**config.mk**
```make
export PLATFORM = ihp-sg13g2
export DESIGN_NAME = prt_vtb_cg_ctl_flat
export DESIGN_NICKNAME = d
export VERILOG_FILES = /design/src/rtl/prt_vtb_cg_ctl_if.sv /design/src/rtl/prt_vtb_cg_ctl.sv /design/src/flat_wrapper.sv
export SDC_FILE = /design/constraint.sdc
export NUM_CORES = 1
export LEC_CHECK = 0
export ABC_CLOCK_PERIOD_IN_PS = 4000
export BUFFER_PORTS_ARGS = -buffer_cell sg13g2_buf_2
export CORE_ASPECT_RATIO = 0.6
export CORE_MARGIN = 20
export CORE_UTILIZATION = 45
export CTS_CLUSTER_SIZE = 7
export DETAILED_ROUTE_END_ITERATION = 16
export GPL_ROUTABILITY_DRIVEN = 1
export PLACE_DENSITY = 0.66
export RECOVER_POWER = 50
export SYNTH_ARGS = -nofsm -noshare
export SYNTH_HDL_FRONTEND = slang
export SYNTH_SLANG_ARGS = --single-unit
```
**constraint.sdc**
```tcl
create_clock -name CLK_IN -period 4 [get_ports CLK_IN]
set_input_delay 0.8 -clock CLK_IN [delete_from_list [all_inputs] [get_ports CLK_IN]]
set_output_delay 0.8 -clock CLK_IN [all_outputs]
set_load 0.01 [all_outputs]
```
**src/rtl/prt_vtb_cg_ctl_if.sv**
```systemverilog
// Host-side configuration bus of the clock generator controller.
// Carries the reference/video increments, the request/stop levels and the ack/err reply.
interface prt_vtb_cg_ctl_if;
    logic [31:0] CFG_REFCLK_IN;
    logic [31:0] CFG_VIDCLK_IN;
    logic        CFG_REQ_IN;
    logic        CFG_STOP_IN;
    logic        CFG_ACK_OUT;
    logic        CFG_ERR_OUT;

    modport master (
        output CFG_REFCLK_IN,
        output CFG_VIDCLK_IN,
        output CFG_REQ_IN,
        output CFG_STOP_IN,
        input  CFG_ACK_OUT,
        input  CFG_ERR_OUT
    );

    modport slave (
        input  CFG_REFCLK_IN,
        input  CFG_VIDCLK_IN,
        input  CFG_REQ_IN,
        input  CFG_STOP_IN,
        output CFG_ACK_OUT,
        output CFG_ERR_OUT
    );
endinterface

```
**src/rtl/prt_vtb_cg_ctl.sv**
```systemverilog
// Video toolbox clock generator sequencer: restart, VPS word load and CKE rate monitor.
// Every output is registered; a single FSM process owns all state.
module prt_vtb_cg_ctl #(
    parameter int P_STOP_CYC = 4,
    parameter int P_MON_WIN  = 1024,
    parameter int P_MON_W    = 16
) (
    input  logic               CLK_IN,
    input  logic               RST_IN,
    prt_vtb_cg_ctl_if.slave    cfg,
    output logic               CG_RUN_OUT,
    output logic [3:0]         CG_VPS_IDX_OUT,
    output logic [15:0]        CG_VPS_DAT_OUT,
    output logic               CG_VPS_VLD_OUT,
    input  logic               CG_CKE_IN,
    output logic               STA_LOCK_OUT,
    output logic [P_MON_W-1:0] STA_CNT_OUT,
    output logic               STA_CNT_VLD_OUT
);

    typedef enum logic [2:0] {
        S_IDLE,
        S_STOP,
        S_START,
        S_WR,
        S_RUN
    } state_t;

    localparam int CW = $clog2(P_STOP_CYC + 4);
    localparam int WW = $clog2(P_MON_WIN);
    localparam logic [CW-1:0] STOP_LAST = CW'(P_STOP_CYC - 1);
    localparam logic [CW-1:0] START_LAST = CW'(1);
    localparam logic [WW-1:0] WIN_LAST = WW'(P_MON_WIN - 1);

    state_t             state_q;
    logic [CW-1:0]      cnt_q;
    logic               stopping_q;
    logic [31:0]        ref_q;
    logic [31:0]        vid_q;
    logic               ack_q;
    logic               err_q;
    logic               run_q;
    logic               vld_q;
    logic [3:0]         idx_q;
    logic [15:0]        dat_q;
    logic               lock_q;
    logic               sta_vld_q;
    logic [P_MON_W-1:0] sta_cnt_q;
    logic [WW-1:0]      win_q;
    logic [P_MON_W-1:0] cke_q;

    logic               req_s;
    logic               cfg_ok;
    logic               stop_s;
    logic               mon_en;
    logic [1:0]         wr_nxt;
    logic [P_MON_W-1:0] cke_d;

    function automatic logic [15:0] vps_word(
        input logic [1:0]  i,
        input logic [31:0] r,
        input logic [31:0] v
    );
        logic [15:0] w;
        unique case (i)
            2'd0:    w = r[31:16];
            2'd1:    w = r[15:0];
            2'd2:    w = v[31:16];
            default: w = v[15:0];
        endcase
        return w;
    endfunction

    // REQ is a level held through the ack cycle, so that cycle is masked
    assign req_s  = cfg.CFG_REQ_IN && !ack_q;
    assign cfg_ok = (cfg.CFG_REFCLK_IN != 32'd0) &&
                    (cfg.CFG_VIDCLK_IN <= cfg.CFG_REFCLK_IN);
    assign stop_s = cfg.CFG_STOP_IN && (state_q != S_IDLE) && !stopping_q;
    assign mon_en = (state_q == S_RUN) && !stop_s && !(req_s && cfg_ok);
    assign wr_nxt = cnt_q[1:0] + 2'd1;
    assign cke_d  = (CG_CKE_IN && (cke_q != '1)) ? cke_q + 1'b1 : cke_q;

    always_ff @(posedge CLK_IN) begin
        if (!RST_IN) begin
            state_q    <= S_IDLE;
            cnt_q      <= '0;
            stopping_q <= 1'b0;
            ref_q      <= '0;
            vid_q      <= '0;
            ack_q      <= 1'b0;
            err_q      <= 1'b0;
            run_q      <= 1'b0;
            vld_q      <= 1'b0;
            idx_q      <= '0;
            dat_q      <= '0;
            lock_q     <= 1'b0;
            sta_vld_q  <= 1'b0;
            sta_cnt_q  <= '0;
            win_q      <= '0;
            cke_q      <= '0;
        end else begin
            ack_q     <= 1'b0;
            err_q     <= 1'b0;
            vld_q     <= 1'b0;
            idx_q     <= '0;
            dat_q     <= '0;
            sta_vld_q <= 1'b0;

            if (stop_s) begin
                state_q    <= S_STOP;
                stopping_q <= 1'b1;
                cnt_q      <= '0;
                run_q      <= 1'b0;
                // Anything short of RUN still owes the host an answer
                if (state_q != S_RUN) begin
                    ack_q <= 1'b1;
                    err_q <= 1'b1;
                end
            end else begin
                unique case (state_q)
                    S_IDLE, S_RUN: begin
                        if (req_s) begin
                            if (cfg_ok) begin
                                ref_q   <= cfg.CFG_REFCLK_IN;
                                vid_q   <= cfg.CFG_VIDCLK_IN;
                                state_q <= S_STOP;
                                cnt_q   <= '0;
                                run_q   <= 1'b0;
                            end else begin
                                ack_q <= 1'b1;
                                err_q <= 1'b1;
                            end
                        end
                    end
                    S_STOP: begin
                        if (cnt_q == STOP_LAST) begin
                            cnt_q <= '0;
                            if (stopping_q) begin
                                state_q    <= S_IDLE;
                                stopping_q <= 1'b0;
                            end else begin
                                state_q <= S_START;
                                run_q   <= 1'b1;
                            end
                        end else begin
                            cnt_q <= cnt_q + 1'b1;
                        end
                    end
                    S_START: begin
                        if (cnt_q == START_LAST) begin
                            state_q <= S_WR;
                            cnt_q   <= '0;
                            vld_q   <= 1'b1;
                            dat_q   <= vps_word(2'd0, ref_q, vid_q);
                        end else begin
                            cnt_q <= cnt_q + 1'b1;
                        end
                    end
                    S_WR: begin
                        if (cnt_q[1:0] == 2'd3) begin
                            state_q <= S_RUN;
                            cnt_q   <= '0;
                            ack_q   <= 1'b1;
                        end else begin
                            cnt_q <= cnt_q + 1'b1;
                            vld_q <= 1'b1;
                            idx_q <= {2'b00, wr_nxt};
                            dat_q <= vps_word(wr_nxt, ref_q, vid_q);
                        end
                    end
                    default: state_q <= S_IDLE;
                endcase
            end

            // Window end loses to a restart or stop because mon_en is low then
            if (mon_en) begin
                if (win_q == WIN_LAST) begin
                    win_q     <= '0;
                    cke_q     <= '0;
                    sta_cnt_q <= cke_d;
                    sta_vld_q <= 1'b1;
                    lock_q    <= 1'b1;
                end else begin
                    win_q <= win_q + 1'b1;
                    cke_q <= cke_d;
                end
            end else begin
                win_q  <= '0;
                cke_q  <= '0;
                lock_q <= 1'b0;
            end
        end
    end

    assign cfg.CFG_ACK_OUT = ack_q;
    assign cfg.CFG_ERR_OUT = err_q;
    assign CG_RUN_OUT      = run_q;
    assign CG_VPS_IDX_OUT  = idx_q;
    assign CG_VPS_DAT_OUT  = dat_q;
    assign CG_VPS_VLD_OUT  = vld_q;
    assign STA_LOCK_OUT    = lock_q;
    assign STA_CNT_OUT     = sta_cnt_q;
    assign STA_CNT_VLD_OUT = sta_vld_q;

endmodule

```
**src/flat_wrapper.sv**
```systemverilog
// flat-port wrapper written by rule: the top's interface ports become plain ports
module prt_vtb_cg_ctl_flat 
#(
    parameter int P_STOP_CYC = 4,
    parameter int P_MON_WIN  = 1024,
    parameter int P_MON_W    = 16
)
  (CLK_IN, RST_IN, CG_RUN_OUT, CG_VPS_IDX_OUT, CG_VPS_DAT_OUT, CG_VPS_VLD_OUT, CG_CKE_IN, STA_LOCK_OUT, STA_CNT_OUT, STA_CNT_VLD_OUT, cfg_CFG_REFCLK_IN, cfg_CFG_VIDCLK_IN, cfg_CFG_REQ_IN, cfg_CFG_STOP_IN, cfg_CFG_ACK_OUT, cfg_CFG_ERR_OUT);
  prt_vtb_cg_ctl_if cfg_i ();
  input  logic CLK_IN;
  input  logic RST_IN;
  output logic CG_RUN_OUT;
  output logic [3:0] CG_VPS_IDX_OUT;
  output logic [15:0] CG_VPS_DAT_OUT;
  output logic CG_VPS_VLD_OUT;
  input  logic CG_CKE_IN;
  output logic STA_LOCK_OUT;
  output logic [P_MON_W-1:0] STA_CNT_OUT;
  output logic STA_CNT_VLD_OUT;
  input wire logic [$bits(cfg_i.CFG_REFCLK_IN)-1:0] cfg_CFG_REFCLK_IN;
  input wire logic [$bits(cfg_i.CFG_VIDCLK_IN)-1:0] cfg_CFG_VIDCLK_IN;
  input wire logic [$bits(cfg_i.CFG_REQ_IN)-1:0] cfg_CFG_REQ_IN;
  input wire logic [$bits(cfg_i.CFG_STOP_IN)-1:0] cfg_CFG_STOP_IN;
  output wire logic [$bits(cfg_i.CFG_ACK_OUT)-1:0] cfg_CFG_ACK_OUT;
  output wire logic [$bits(cfg_i.CFG_ERR_OUT)-1:0] cfg_CFG_ERR_OUT;
  assign cfg_i.CFG_REFCLK_IN = cfg_CFG_REFCLK_IN;
  assign cfg_i.CFG_VIDCLK_IN = cfg_CFG_VIDCLK_IN;
  assign cfg_i.CFG_REQ_IN = cfg_CFG_REQ_IN;
  assign cfg_i.CFG_STOP_IN = cfg_CFG_STOP_IN;
  assign cfg_CFG_ACK_OUT = cfg_i.CFG_ACK_OUT;
  assign cfg_CFG_ERR_OUT = cfg_i.CFG_ERR_OUT;
  prt_vtb_cg_ctl #(.P_STOP_CYC(P_STOP_CYC), .P_MON_WIN(P_MON_WIN), .P_MON_W(P_MON_W)) u_core (.CLK_IN(CLK_IN), .RST_IN(RST_IN), .cfg(cfg_i), .CG_RUN_OUT(CG_RUN_OUT), .CG_VPS_IDX_OUT(CG_VPS_IDX_OUT), .CG_VPS_DAT_OUT(CG_VPS_DAT_OUT), .CG_VPS_VLD_OUT(CG_VPS_VLD_OUT), .CG_CKE_IN(CG_CKE_IN), .STA_LOCK_OUT(STA_LOCK_OUT), .STA_CNT_OUT(STA_CNT_OUT), .STA_CNT_VLD_OUT(STA_CNT_VLD_OUT));
endmodule
```
## After elaboration in Yosys (flattened, before gate mapping)

Index checks and enable logic that the tools add are counted.
Widths: inputs -> output; s select.

- Register bits after elaboration: 139
- Output and inout bits: 42

- Add/sub/neg operators: 4
- Magnitude comparators: 1
- Eq/ne operators: 23
- Muxes and demuxes: 39
- Bitwise gates (word level): 4
- Reductions and logical operators: 33

Operators with widths:

| cell | count |
|---|---|
| $mux 16 | 3 |
| $pmux 16 s3 | 1 |
| $le 32x32->1 | 1 |
| $pmux 16 s2 | 1 |
| $reduce_bool 32->1 | 1 |
| $mux 3 | 10 |
| $pmux 3 s4 | 2 |
| $mux 1 | 18 |
| $add 16x1->16 const B | 1 |
| $ne 16x16->1 const B | 1 |
| $ne 3x1->1 const B | 5 |
| $reduce_and 5->1 | 3 |
| $add 10x1->10 const B | 1 |
| $eq 10x10->1 const B | 1 |
| $ne 2x1->1 const B | 5 |
| $eq 3x2->1 const B | 3 |
| $logic_and 1x1->1 | 8 |
| $eq 3x1->1 const B | 2 |
| $pmux 1 s2 | 3 |
| $reduce_and 2->1 | 3 |
| $reduce_bool 2->1 | 3 |
| $reduce_or 3->1 | 2 |
| $eq 2x2->1 const B | 2 |
| $logic_not 1->1 | 4 |
| other kinds (16) | 20 |

## Depth between registers and ports, before layout

Gate-level depths: netlist (run 1).

- Word-level depth: 8
- Depth in mapped cells: 11

## Worst setup path before layout (run 1)

No wires, ideal clock.

- Kind: input to register
- Start point: input port cfg_CFG_REFCLK_IN[24]
- End point: register u_core.ref_q[11]
- Library setup time: 122 ps
- Arrival time: 2220 ps
- Slack: 1658 ps
- Stages on the path: 10
- Path buffers: 2
- Path through: xor2_1 -> nor4_2 -> nand3b_1 -> or4_1 -> nor3_2 -> nand2b_2 -> a221oi_1 -> buf_8 -> buf_16 -> mux2_1

- Word-level cells in the longest chain between the ends: 3

RTL lines:

| item | line | RTL |
|---|---|---|
| start: declaration | flat_wrapper.sv:20 | `input wire logic [$bits(cfg_i.CFG_REFCLK_IN)-1:0] cfg_CFG_REFCLK_IN;` |
| $le 32x32->1 / $reduce_bool 32->1 (equally long branches) | prt_vtb_cg_ctl.sv:77, prt_vtb_cg_ctl.sv:76 |  |
| $logic_and 1x1->1 (*) | prt_vtb_cg_ctl.sv:76 | `assign cfg_ok = (cfg.CFG_REFCLK_IN != 32'd0) &&` |
| $reduce_and 4->1 (no line) (*) | - |  |
| end signal: assignment | prt_vtb_cg_ctl.sv:124 | `ref_q <= cfg.CFG_REFCLK_IN;` |
| end: declaration | prt_vtb_cg_ctl.sv:38 | `logic [31:0] ref_q;` |

Every way passes the cells marked *; elsewhere a longest branch is shown, timed or not.
A chain may end at the register's enable or synchronous reset.

## Worst setup path in the final report (run 1)

- Start point: input port cfg_CFG_REFCLK_IN[31]
- End point: register u_core.ref_q[27]

Same word-level chain as after synthesis.

==> impl_results.md, run 1 <==
- Status: finished with violations
- Failing checks: fanout limit
- Synth area leaders: dfrbpq_1 (47%), mux2_1 (9.6%), and2_1 (8.8%), nor2_1 (3.7%), xnor2_1 (2.9%)
- R2r worst-path depth: 8
- Area delta synth->final: 22.44%
- Metal2 wire length: 14,300 µm
- Mean Syn Cell Area: 16.74 µm²
- CTS tree: done
- Max Clk Rate: 338.4 MHz
- Pwr/cell area: 249.5 nW/µm²
- Main combinational cell family by area after synthesis: simple AND/OR/NAND/NOR gates
- DRT Pass-1 Iters: 4
- Mux share of post-synthesis cell area: 10.17%
- Crit-path cells: buf_1, xnor2_1, nand4_1, nand3b_1, or4_1, nor3_1, nand2b_2, a221oi_1, buf_1, buf_1, mux2_1
- Post-CTS Setup Repair Bufs: 0
- Reg-to-Reg Start: u_core.win_q[0]
- Pin count of the biggest net entering global routing: 17
- Global-route total usage across every layer: 8.351%
- Maximum vdd ir drop: 6.714 mV
- Worst min path class: reg2reg
- Routed WL: 30,190 µm
- Vias in the first global route: 6,933
- Slowest cell on the critical path: a221oi_1
- Fin. Hold Viols: 0
- CP startpoint kind: input port
- Worst Path Class, Setup: in2reg
- DP Cell Count: 1,108
- Mapped Area: 14,350 µm²
- Register area share after synthesis: 46.78%
- Top cell by count, worst path: buf_1
- Routed Antenna Nets: 0
- Clock buffer depth: 3
- Layout Cells excl Fill: 1,166
- Vias per cell: 5.436
- Post-route design area: 17,570 µm²
- CTS Sinks: 137
- H-tree depth: 5
- Core footprint: 30,420 µm²
- Placed Area: 16,100 µm²
- RD Place Congestion: 0.5160
- Post-route minimum period: 2955 ps
- Critical path's largest stage delay: 400 ps
- Nets: 1,228
- Hold depth: 2
- Max-fanout violation count: 1
- # Taps: 0
- Synth Instances: 857
- Setup crit start: cfg_CFG_REFCLK_IN[31]
- CP Capture Type: flip-flop
- Arrival time worst endpoint: 3200 ps
- CP Data Required Time: 4250 ps
- Share of cells above drive strength 1: 10.63%
- I/O Pins: 111
- Post-layout util: 57.75%
- Post-synthesis simple-gate area fraction: 25.49%
- Clock transition at path regs: 30 ps
- Post-DR wirelength/cell: 25.89 µm
- Worst skew pair latency: 370 ps
- Final hold slack: 304.4 ps
- First-pass GRT wire length: 46,220 µm
- GRT overflow: 0
- Initial antenna violation count: 0
- Routed wire length on Metal4: 309 µm
- Static Leak: 895.4 nW
- Most frequent cells in the layout: and2_1 (139), dfrbpq_1 (137), tiehi (137)
- Final count of negative-setup-slack endpoints: 0
- Max-slew violations: 0
- Final TNS setup: 0 ps
- Syn. warnings: 1
- DRC viols: 0
- Die X: 270.5 µm
- CTS Buf Count: 49
- Worst slew pin tran: 457.2 ps
- DR iter-0 viols: 286
- Post-synth top area share: 46.78%
- Port bufs: 108
- Starting density of the core: 47.16%
- Worst-path fanout max: 7
- Yosys top cell by area: dfrbpq_1
- Yosys cell types: 36
- Slew headroom: 81.77%
- Hold Startpoint: u_core.STA_LOCK_OUT
- Die ar.: 48,230 µm²
- Metal3 WL post-DR: 15,540 µm
- Synth Register Bits: 137
- Post-synthesis compound-gate area fraction: 6.686%
- Cts-stage hold buffer count: 0
- Commonest non-fill, non-tap cell in the layout: and2_1
- Post-detail-place hpwl: 23,570 µm
- Chip Height: 178.3 µm
- Antenna diodes: 0
- Vias: 6,338
- Post_cts resized: 0
- Clk_skew: 12.92 ps
- Period utilisation layout: 73.87%
- RSZ-0062 raised after global routing: false
- Clock root buffer: buf_8
- Total of max-cap violations: 0
- Post-synthesis xor/xnor area fraction: 5.261%
- FP Rows: 35
-- per-layer routing --
layer / part of all wire [%] / global-route usage [%]
Metal3: 51 / 15.73
Metal5: 0.16 / 0
Metal2: 47 / 17.85
Metal4: 1.0 / 0
-- kinds of logic (layout without fill, tap and decap cells) --
| kind of cell | Yosys count | after routing |
|---|---|---|
| XOR/XNOR | 52 | 52 |
| flip-flops | 137 | 137 |
| AO/OA/AOI/OAI | 98 | 98 |
| AND/OR/NAND/NOR | 412 | 412 |
| multiplexers | 80 | 80 |
| buffers and inverters | 76 | 248 |
| other | 2 | 139 |
-- where the power goes --
part	switching [W]	internal [W]	total, W
registers	0.0000525	0.00203	0.00209
logic	0.000319	0.000273	0.000592
clock network	0.000512	0.00119	0.00170
total	0.000884	0.00350	0.00438
-- through the flow --
stage / setup WS (ps) / power, W
3_3_place_gp: 887.1 / 0.002678
2_1_floorplan: 1658 / 0.002591
5_1_grt: 845.5 / 0.004528
6_report: 1045 / 0.004383
3_5_place_dp: 812.5 / 0.002682
4_1_cts: 1210 / 0.004393
-- cell type report --
cell class / count / area, µm²
clock buffer: 49 / 1504
clock inverter: 9 / 48.99
fill: 1677 / 12850
inverter: 19 / 103.4
multi-input combinational: 642 / 6822
sequential: 137 / 6711
tie: 139 / 1009
timing repair buffer: 171 / 1366
-- synthesized netlist by cell type --
cell type  count
a21o_1         1
a21oi_1       36
a221oi_1       6
a22oi_1       19
and2_1       139
and3_1         3
and4_1         3
buf_1         45
buf_16         6
buf_2          3
buf_4          1
buf_8          2
dfrbpq_1     137
inv_1         19
mux2_1        76
mux2_2         4
nand2_1       38
nand2b_1      28
nand2b_2       1
nand3_1       17
nand3b_1       1
nand4_1       12
nor2_1        73
nor2b_1       45
nor3_1        30
nor3_2         1
nor4_1        13
nor4_2         1
o21ai_1       36
or2_1          3
or3_1          2
or4_1          2
tiehi          1
tielo          1
xnor2_1       29
xor2_1        23
-- worst paths after layout --
path	endpoint	slack [ps]
worst max-delay path	u_core.ref_q[27]	1050
worst min-delay path	u_core.STA_LOCK_OUT	300
worst max register to register	u_core.STA_CNT_OUT[10]	2000
worst min register to register	u_core.STA_LOCK_OUT	300
-- critical path: cells and delay by family --
family | cells | cell delay (ps)
XOR/XNOR | 1 | 120
buffers and inverters | 3 | 610
AO/OA/AOI/OAI | 1 | 400
AND/OR/NAND/NOR | 5 | 1060
multiplexers | 1 | 210
-- state kept, by name, summed over array words and instances (netlist names), 2 cells and up --
name,flops
u_core.CG_VPS_DAT_OUT,16
u_core.CG_VPS_IDX_OUT,2
u_core.STA_CNT_OUT,16
u_core.cke_q,16
u_core.cnt_q,3
u_core.ref_q,32
u_core.state_q,3
u_core.vid_q,32
u_core.win_q,10
(Power assumes the default switching activity.)
==> run 2: changes to the inputs <==
Settings changed: ABC_CLOCK_PERIOD_IN_PS 4000 to 2400, PLACE_DENSITY 0.66 to 0.68.
Clock period 4 ns to 2.4 ns, I/O delays scaled along.
==> run 2 against run 1 <==
Effect of this change:
- the flow still finishes with violations (fanout limit)
- global-route usage shrank 0.21 points
- critical path depth did not move
- register-to-register slack lost 1300 ps
- core utilization up 0.60 points
- die area unchanged
- largest power group unchanged
==> impl_results.md, run 2 (synthesis gave the netlist of run 1 again) <==
- Status: finished with violations (unchanged)
- Failing checks: fanout limit (unchanged)
- GRT overflow: 0 (unchanged)
- Clock buffer depth: 3 (unchanged)
- CP Capture Type: flip-flop (unchanged)
- H-tree depth: 5 (unchanged)
- Antenna diodes: 0 (unchanged)
- First-pass GRT wire length: 45,240 µm (was 46,220 µm)
- Max Clk Rate: 461.0 MHz
- Worst min path class: reg2reg (unchanged)
- Routed Antenna Nets: 0 (unchanged)
- R2r worst-path depth: 5 (was 8)
- Post_cts resized: 0 (unchanged)
- Fin. Hold Viols: 0 (unchanged)
- I/O Pins: 111 (unchanged)
- Final TNS setup: 0 ps (unchanged)
- Clock root buffer: buf_8 (unchanged)
- CTS Buf Count: 49 (unchanged)
- DR iter-0 viols: 159 (was 286)
- Vias per cell: 5.347 (was 5.436)
- Worst-path fanout max: 6 (was 7)
- Post-DR wirelength/cell: 24.93 µm (was 25.89 µm)
- CTS tree: done (unchanged)
- FILL cells: 1,645 (was 1,677)
- Post-route design area: 17,750 µm² (was 17,570 µm²)
- Worst slew pin tran: 787.6 ps (was 457.2 ps)
- Clk_skew: 11.36 ps (was 12.92 ps)
- Hold depth: 1 (was 2)
- Clock transition at path regs: 20 ps (was 30 ps)
- Max-slew violations: 0 (unchanged)
- Routed WL: 29,440 µm (was 30,190 µm)
- DRT Pass-1 Iters: 4 (unchanged)
- Final hold slack: 302.8 ps (was 304.4 ps)
- Static Leak: 890.8 nW (was 895.4 nW)
- Pin count of the biggest net entering global routing: 17 (unchanged)
- Top cell by count, worst path: buf_1 (unchanged)
- CP Data Required Time: 2650 ps (was 4250 ps)
- Max-fanout violation count: 1 (unchanged)
- Commonest non-fill, non-tap cell in the layout: and2_1 (unchanged)
- Slowest cell on the critical path: or4_1 (was a221oi_1)
- CP startpoint kind: input port (unchanged)
- Area delta synth->final: 23.70% (was 22.44%)
- FP Rows: 35 (unchanged)
- Share of cells above drive strength 1: 11.26% (was 10.63%)
- Core footprint: 30,420 µm² (unchanged)
- Final count of negative-setup-slack endpoints: 0 (unchanged)
- Placed Area: 16,280 µm² (was 16,100 µm²)
- Die X: 270.5 µm (unchanged)
- Total of max-cap violations: 0 (unchanged)
- Maximum vdd ir drop: 10.81 mV (was 6.714 mV)
- CTS Sinks: 137 (unchanged)
- Pwr/cell area: 414.0 nW/µm² (was 249.5 nW/µm²)
- DRC viols: 0 (unchanged)
- Chip Height: 178.3 µm (unchanged)
- Crit-path cells: buf_1, xor2_1, nor4_1, nand3b_1, or4_1, nor3_1, nand2b_2, a221oi_1, buf_2, buf_1, mux2_1 (was buf_1, xnor2_1, nand4_1, nand3b_1, or4_1, nor3_1, nand2b_2, a221oi_1, buf_1, buf_1, mux2_1)
- RSZ-0062 raised after global routing: false (unchanged)
- Starting density of the core: 47.16% (unchanged)
- # Taps: 0 (unchanged)
- Critical path's largest stage delay: 280 ps (was 400 ps)
- Global-route total usage across every layer: 8.143% (was 8.351%)
- Post-detail-place hpwl: 23,410 µm (was 23,570 µm)
- Vias in the first global route: 6,897 (was 6,933)
- Period utilisation layout: 90.39%
- Vias: 6,315 (was 6,338)
- Most frequent cells in the layout: and2_1 (139), dfrbpq_1 (137), tiehi (137) (unchanged)
- Slew headroom: 68.59% (was 81.77%)
- Port bufs: 108 (unchanged)
- Die ar.: 48,230 µm² (unchanged)
- Arrival time worst endpoint: 2420 ps (was 3200 ps)
- Final Total Pwr: 0.007346 W (was 0.004383 W)
- Initial antenna violation count: 0 (unchanged)
- Cts-stage hold buffer count: 0 (unchanged)
- Top Registers: u_core.ref_q (32), u_core.vid_q (32) (unchanged)
- RD Place Congestion: 0.5187 (was 0.5160)
- Worst skew pair latency: 370 ps (about the same)
- Post-CTS Setup Repair Bufs: 0 (unchanged)
- Nets: 1,243 (was 1,228)
- Worst Path Class, Setup: in2reg (unchanged)
- Post-route minimum period: 2169 ps
-- run 2: per-layer routing --
metal   track usage [%]  vias to the layer above  wire, µm
Metal3            15.85                       57     15860
Metal4          0.04593                        2       224
Metal2            16.69                     2774     13350
Metal1                -                     3482         -
Metal5                0                        -         4
-- run 2: stage by stage --
| step | utilization, % | setup slack (ps) | cells |
|---|---|---|---|
| 3_5_place_dp | 53.53 | -40.47 | 1123 |
| 3_3_place_gp | 53.53 | 16.98 | 1123 |
| 2_1_floorplan | - | 377.9 | 994 |
| 5_1_grt | 58.34 | 107.0 | 1181 |
| 4_1_cts | 58.63 | 359.5 | 1181 |
| 6_report | 58.34 | 230.7 | 1181 |
-- run 2: final cells by class --
class / instances / area (µm²) / area share (%)
multi-input cells: 642 / 6822 / 38.44
flip-flops and latches: 137 / 6711 / 37.82
repair buffers: 186 / 1548 / 8.721
clock buffers: 49 / 1504 / 8.476
tie cells: 139 / 1009 / 5.685
inverters: 19 / 103.4 / 0.5828
clock inverters: 9 / 48.99 / 0.2760
-- run 2: final timing paths --
path                                                  end  slack [ps]             startpoint
worst max-delay path                     u_core.ref_q[19]         230  cfg_CFG_REFCLK_IN[22]
worst min-delay path                      u_core.win_q[0]         300        u_core.win_q[0]
worst max register to register  u_core.CG_VPS_DAT_OUT[13]         680      u_core.state_q[1]
worst min register to register            u_core.win_q[0]         300        u_core.win_q[0]
-- run 2: critical path, delay by kind of cell --
| family | cells | cell delay [ps] |
|---|---|---|
| mux | 1 | 200 |
| simple gates | 5 | 980 |
| xor+xnor | 1 | 120 |
| compound gates | 1 | 200 |
| buf+inv | 3 | 450 |
-- run 2: where the power goes --
group / switching [W] / internal (W) / total, W
registers: 0.0000845 / 0.00339 / 0.00348
clock network: 0.000864 / 0.00198 / 0.00285
logic: 0.000533 / 0.000488 / 0.00102
==> run 3: changes to the inputs <==
--- a/config.mk
+++ b/config.mk
@@ -12,3 +12,3 @@
 export CORE_UTILIZATION = 45
-export CTS_CLUSTER_SIZE = 7
+export CTS_CLUSTER_SIZE = 8
 export DETAILED_ROUTE_END_ITERATION = 16
==> constraint.sdc (replaced) <==
create_clock -name CLK_IN -period 2.4 [get_ports CLK_IN]
set_input_delay 0.24 -clock CLK_IN [delete_from_list [all_inputs] [get_ports CLK_IN]]
set_output_delay 0.24 -clock CLK_IN [all_outputs]
set_load 0.01 [all_outputs]
==> run 3 against run 2 <==
Effect of this change:
- the run still ends with fanout limit unresolved
- critical path depth stayed put
- global-route usage rose by 0.070 points
- fmax grew 4.2%
- non-clock buffer count down 6
- combinational power grew 4%
- largest power group unchanged
==> impl_results.md, run 3 (synthesis gave the netlist of run 1 again) <==
- Area delta synth->final: 23.81% (was 23.70%)
- Pint: 0.005903 W (was 0.005864 W)
- Cts-stage hold buffer count: 0 (unchanged)
- Worst slew pin tran: 552.4 ps (was 787.6 ps)
- Starting density of the core: 47.16% (unchanged)
- Maximum vdd ir drop: 6.398 mV (was 10.81 mV)
- Global-route total usage across every layer: 8.213% (was 8.143%)
- GRT overflow: 0 (unchanged)
- Most frequent cells in the layout: and2_1 (139), dfrbpq_1 (137), tiehi (137) (unchanged)
- DRT Pass-1 Iters: 4 (unchanged)
- H-tree depth: 5 (unchanged)
- Core footprint: 30,420 µm² (unchanged)
- Psw: 0.001487 W (was 0.001482 W)
- Worst Path Class, Setup: in2reg (unchanged)
- Nets: 1,237 (was 1,243)
- Setup crit start: cfg_CFG_REFCLK_IN[20] (was cfg_CFG_REFCLK_IN[22])
- DP Cell Count: 1,117 (was 1,123)
- Antenna diodes: 0 (unchanged)
- Slew headroom: 77.97% (was 68.59%)
- Register area: 6711 µm² (unchanged)
- Total of max-cap violations: 0 (unchanged)
- Vias per cell: 5.386 (was 5.347)
- CP startpoint kind: input port (unchanged)
- Post-route minimum period: 2081 ps (was 2169 ps)
- Static Leak: 888.0 nW (was 890.8 nW)
- Worst R2R End: u_core.STA_CNT_OUT[14] (was u_core.CG_VPS_DAT_OUT[13])
- Seq pwr share: 47.0% (was 47.3%)
- DR iter-0 viols: 222 (was 159)
- Status: finished with violations (unchanged)
- Die X: 270.5 µm (unchanged)
- Reg-to-Reg Start: u_core.win_q[0] (was u_core.state_q[1])
- Max-fanout violation count: 1 (unchanged)
- Worst skew pair latency: 370 ps (about the same)
- Initial antenna violation count: 0 (unchanged)
- CTS tree: done (unchanged)
- Max Clk Rate: 480.6 MHz (was 461.0 MHz)
- Routed Antenna Nets: 0 (unchanged)
- Final TNS setup: 0 ps (unchanged)
- Post-detail-place hpwl: 23,480 µm (was 23,410 µm)
- Share of cells above drive strength 1: 11.32% (was 11.26%)
- Top Registers: u_core.ref_q (32), u_core.vid_q (32) (unchanged)
- Die ar.: 48,230 µm² (unchanged)
- FP Rows: 35 (unchanged)
- Routed WL: 29,590 µm (was 29,440 µm)
- Sw frac: 20.12% (was 20.17%)
- R2r setup slk: 510 ps (was 680 ps)
- Clk_skew: 12.36 ps (was 11.36 ps)
- Pin count of the biggest net entering global routing: 17 (unchanged)
- CTS Sinks: 137 (unchanged)
- Clock transition at path regs: 30 ps (was 20 ps)
- DRC viols: 0 (unchanged)
- Post-CTS Setup Repair Bufs: 0 (unchanged)
- Layout Cells excl Fill: 1,175 (was 1,181)
- Vias in the first global route: 6,860 (was 6,897)
- Post-DR wirelength/cell: 25.18 µm (was 24.93 µm)
- CP Data Required Time: 2640 ps (was 2650 ps)
- Failing checks: fanout limit (unchanged)
- RSZ-0062 raised after global routing: false (unchanged)
- Pwr/cell area: 416.1 nW/µm² (was 414.0 nW/µm²)
- Period utilisation layout: 86.71% (was 90.39%)
- # Taps: 0 (unchanged)
- Clock buffer depth: 3 (unchanged)
- RD Place Congestion: 0.5183 (was 0.5187)
- CP Capture Point: u_core.vid_q[28] (was u_core.ref_q[19])
- I/O Pins: 111 (unchanged)
- Commonest non-fill, non-tap cell in the layout: and2_1 (unchanged)
- Chip Height: 178.3 µm (unchanged)
- CP Capture Type: flip-flop (unchanged)
- R2r worst-path depth: 9 (was 5)
- FILL cells: 1,665 (was 1,645)
- Clock root buffer: buf_8 (unchanged)
- Post_cts resized: 0 (unchanged)
- Fin. Hold Viols: 0 (unchanged)
- Final hold slack: 150.1 ps (was 302.8 ps)
- Max-slew violations: 0 (unchanged)
- CTS Buf Count: 49 (unchanged)
- Area of the multi-input gates: 6822 µm² (unchanged)
- First-pass GRT wire length: 45,480 µm (was 45,240 µm)
- Final count of negative-setup-slack endpoints: 0 (unchanged)
- Worst-path fanout max: 8 (was 6)
- Combinational group share of total power: 14.3% (was 13.9%)
- Port bufs: 108 (unchanged)
- Worst min path class: in2reg (was reg2reg)
- Arrival time worst endpoint: 2320 ps (was 2420 ps)
- Power share of the clock group: 38.6% (was 38.8%)
- Vias: 6,328 (was 6,315)
==> run 3: cell count changes in the layout (fill, tap and decap cells not counted) <==
cell / previous run / this run
buf_2: 71 / 70
buf_1: 108 / 102
buf_4: 5 / 0
buf_8: 35 / 41
==> run 3: critical path: stages <==
cell and delay (ps):
buf_1 80, xor2_1 120, nor4_1 230, nand3b_1 230, or4_1 270, nor3_1 220
nand2b_2 110, a221oi_1 330, buf_1 200, buf_8 110, mux2_1 160
==> run 3: power by group through the flow <==
stage	logic [W]	registers [W]	clock network, W
6_report	0.00106	0.00348	0.00285
5_1_grt	0.00115	0.00349	0.00300
4_1_cts	0.00105	0.00348	0.00288
3_5_place_dp	0.00105	0.00350	0
3_3_place_gp	0.00104	0.00350	0
2_1_floorplan	0.000859	0.00346	0
==> run 3: through the flow <==
| stage | power, W | worst slack [ps] | cell area, µm² | util (%) |
|---|---|---|---|---|
| 2_1_floorplan | 0.004319 | 617.9 | 15340 | - |
| 3_3_place_gp | 0.004539 | 168.9 | 16320 | 53.64 |
| 3_5_place_dp | 0.004548 | 51.92 | 16320 | 53.64 |
| 4_1_cts | 0.007410 | 430.6 | 17870 | 58.75 |
| 5_1_grt | 0.007642 | 213.7 | 17760 | 58.40 |
| 6_report | 0.007391 | 319.1 | 17760 | 58.40 |
==> run 3: how the worst min path moves through the flow <==
stage / cells past startpoint / slack, ps / from / to
finish: 3 / 150 / cfg_CFG_VIDCLK_IN[14] / u_core.vid_q[14]
global route: 3 / 130 / cfg_CFG_VIDCLK_IN[20] / u_core.vid_q[20]
CTS: 3 / 110 / cfg_CFG_VIDCLK_IN[20] / u_core.vid_q[20]
detailed placement: 2 / 300 / u_core.STA_LOCK_OUT / u_core.STA_LOCK_OUT
global placement: 1 / 290 / u_core.win_q[0] / u_core.win_q[0]
floorplan: 1 / 270 / u_core.win_q[0] / u_core.win_q[0]
==> run 3: area by class of cell <==
| class | count | share of cell area, % |
|---|---|---|
| multi-input cells | 642 | 38.41 |
| flip-flops and latches | 137 | 37.78 |
| inverters | 19 | 0.5822 |
| tie cells | 139 | 5.679 |
| repair buffers | 180 | 8.805 |
| clock buffers | 49 | 8.468 |
| clock inverters | 9 | 0.2758 |
==> run 3: metal layers <==
layer   share of wire (%)  GRT usage (%)  up-vias  wire, µm
Metal1                  -              -     3470         -
Metal2                 47          17.47     2787     13830
Metal3                 52          15.53       69     15430
Metal4                1.1              0        2       319
Metal5              0.014              0        -         4
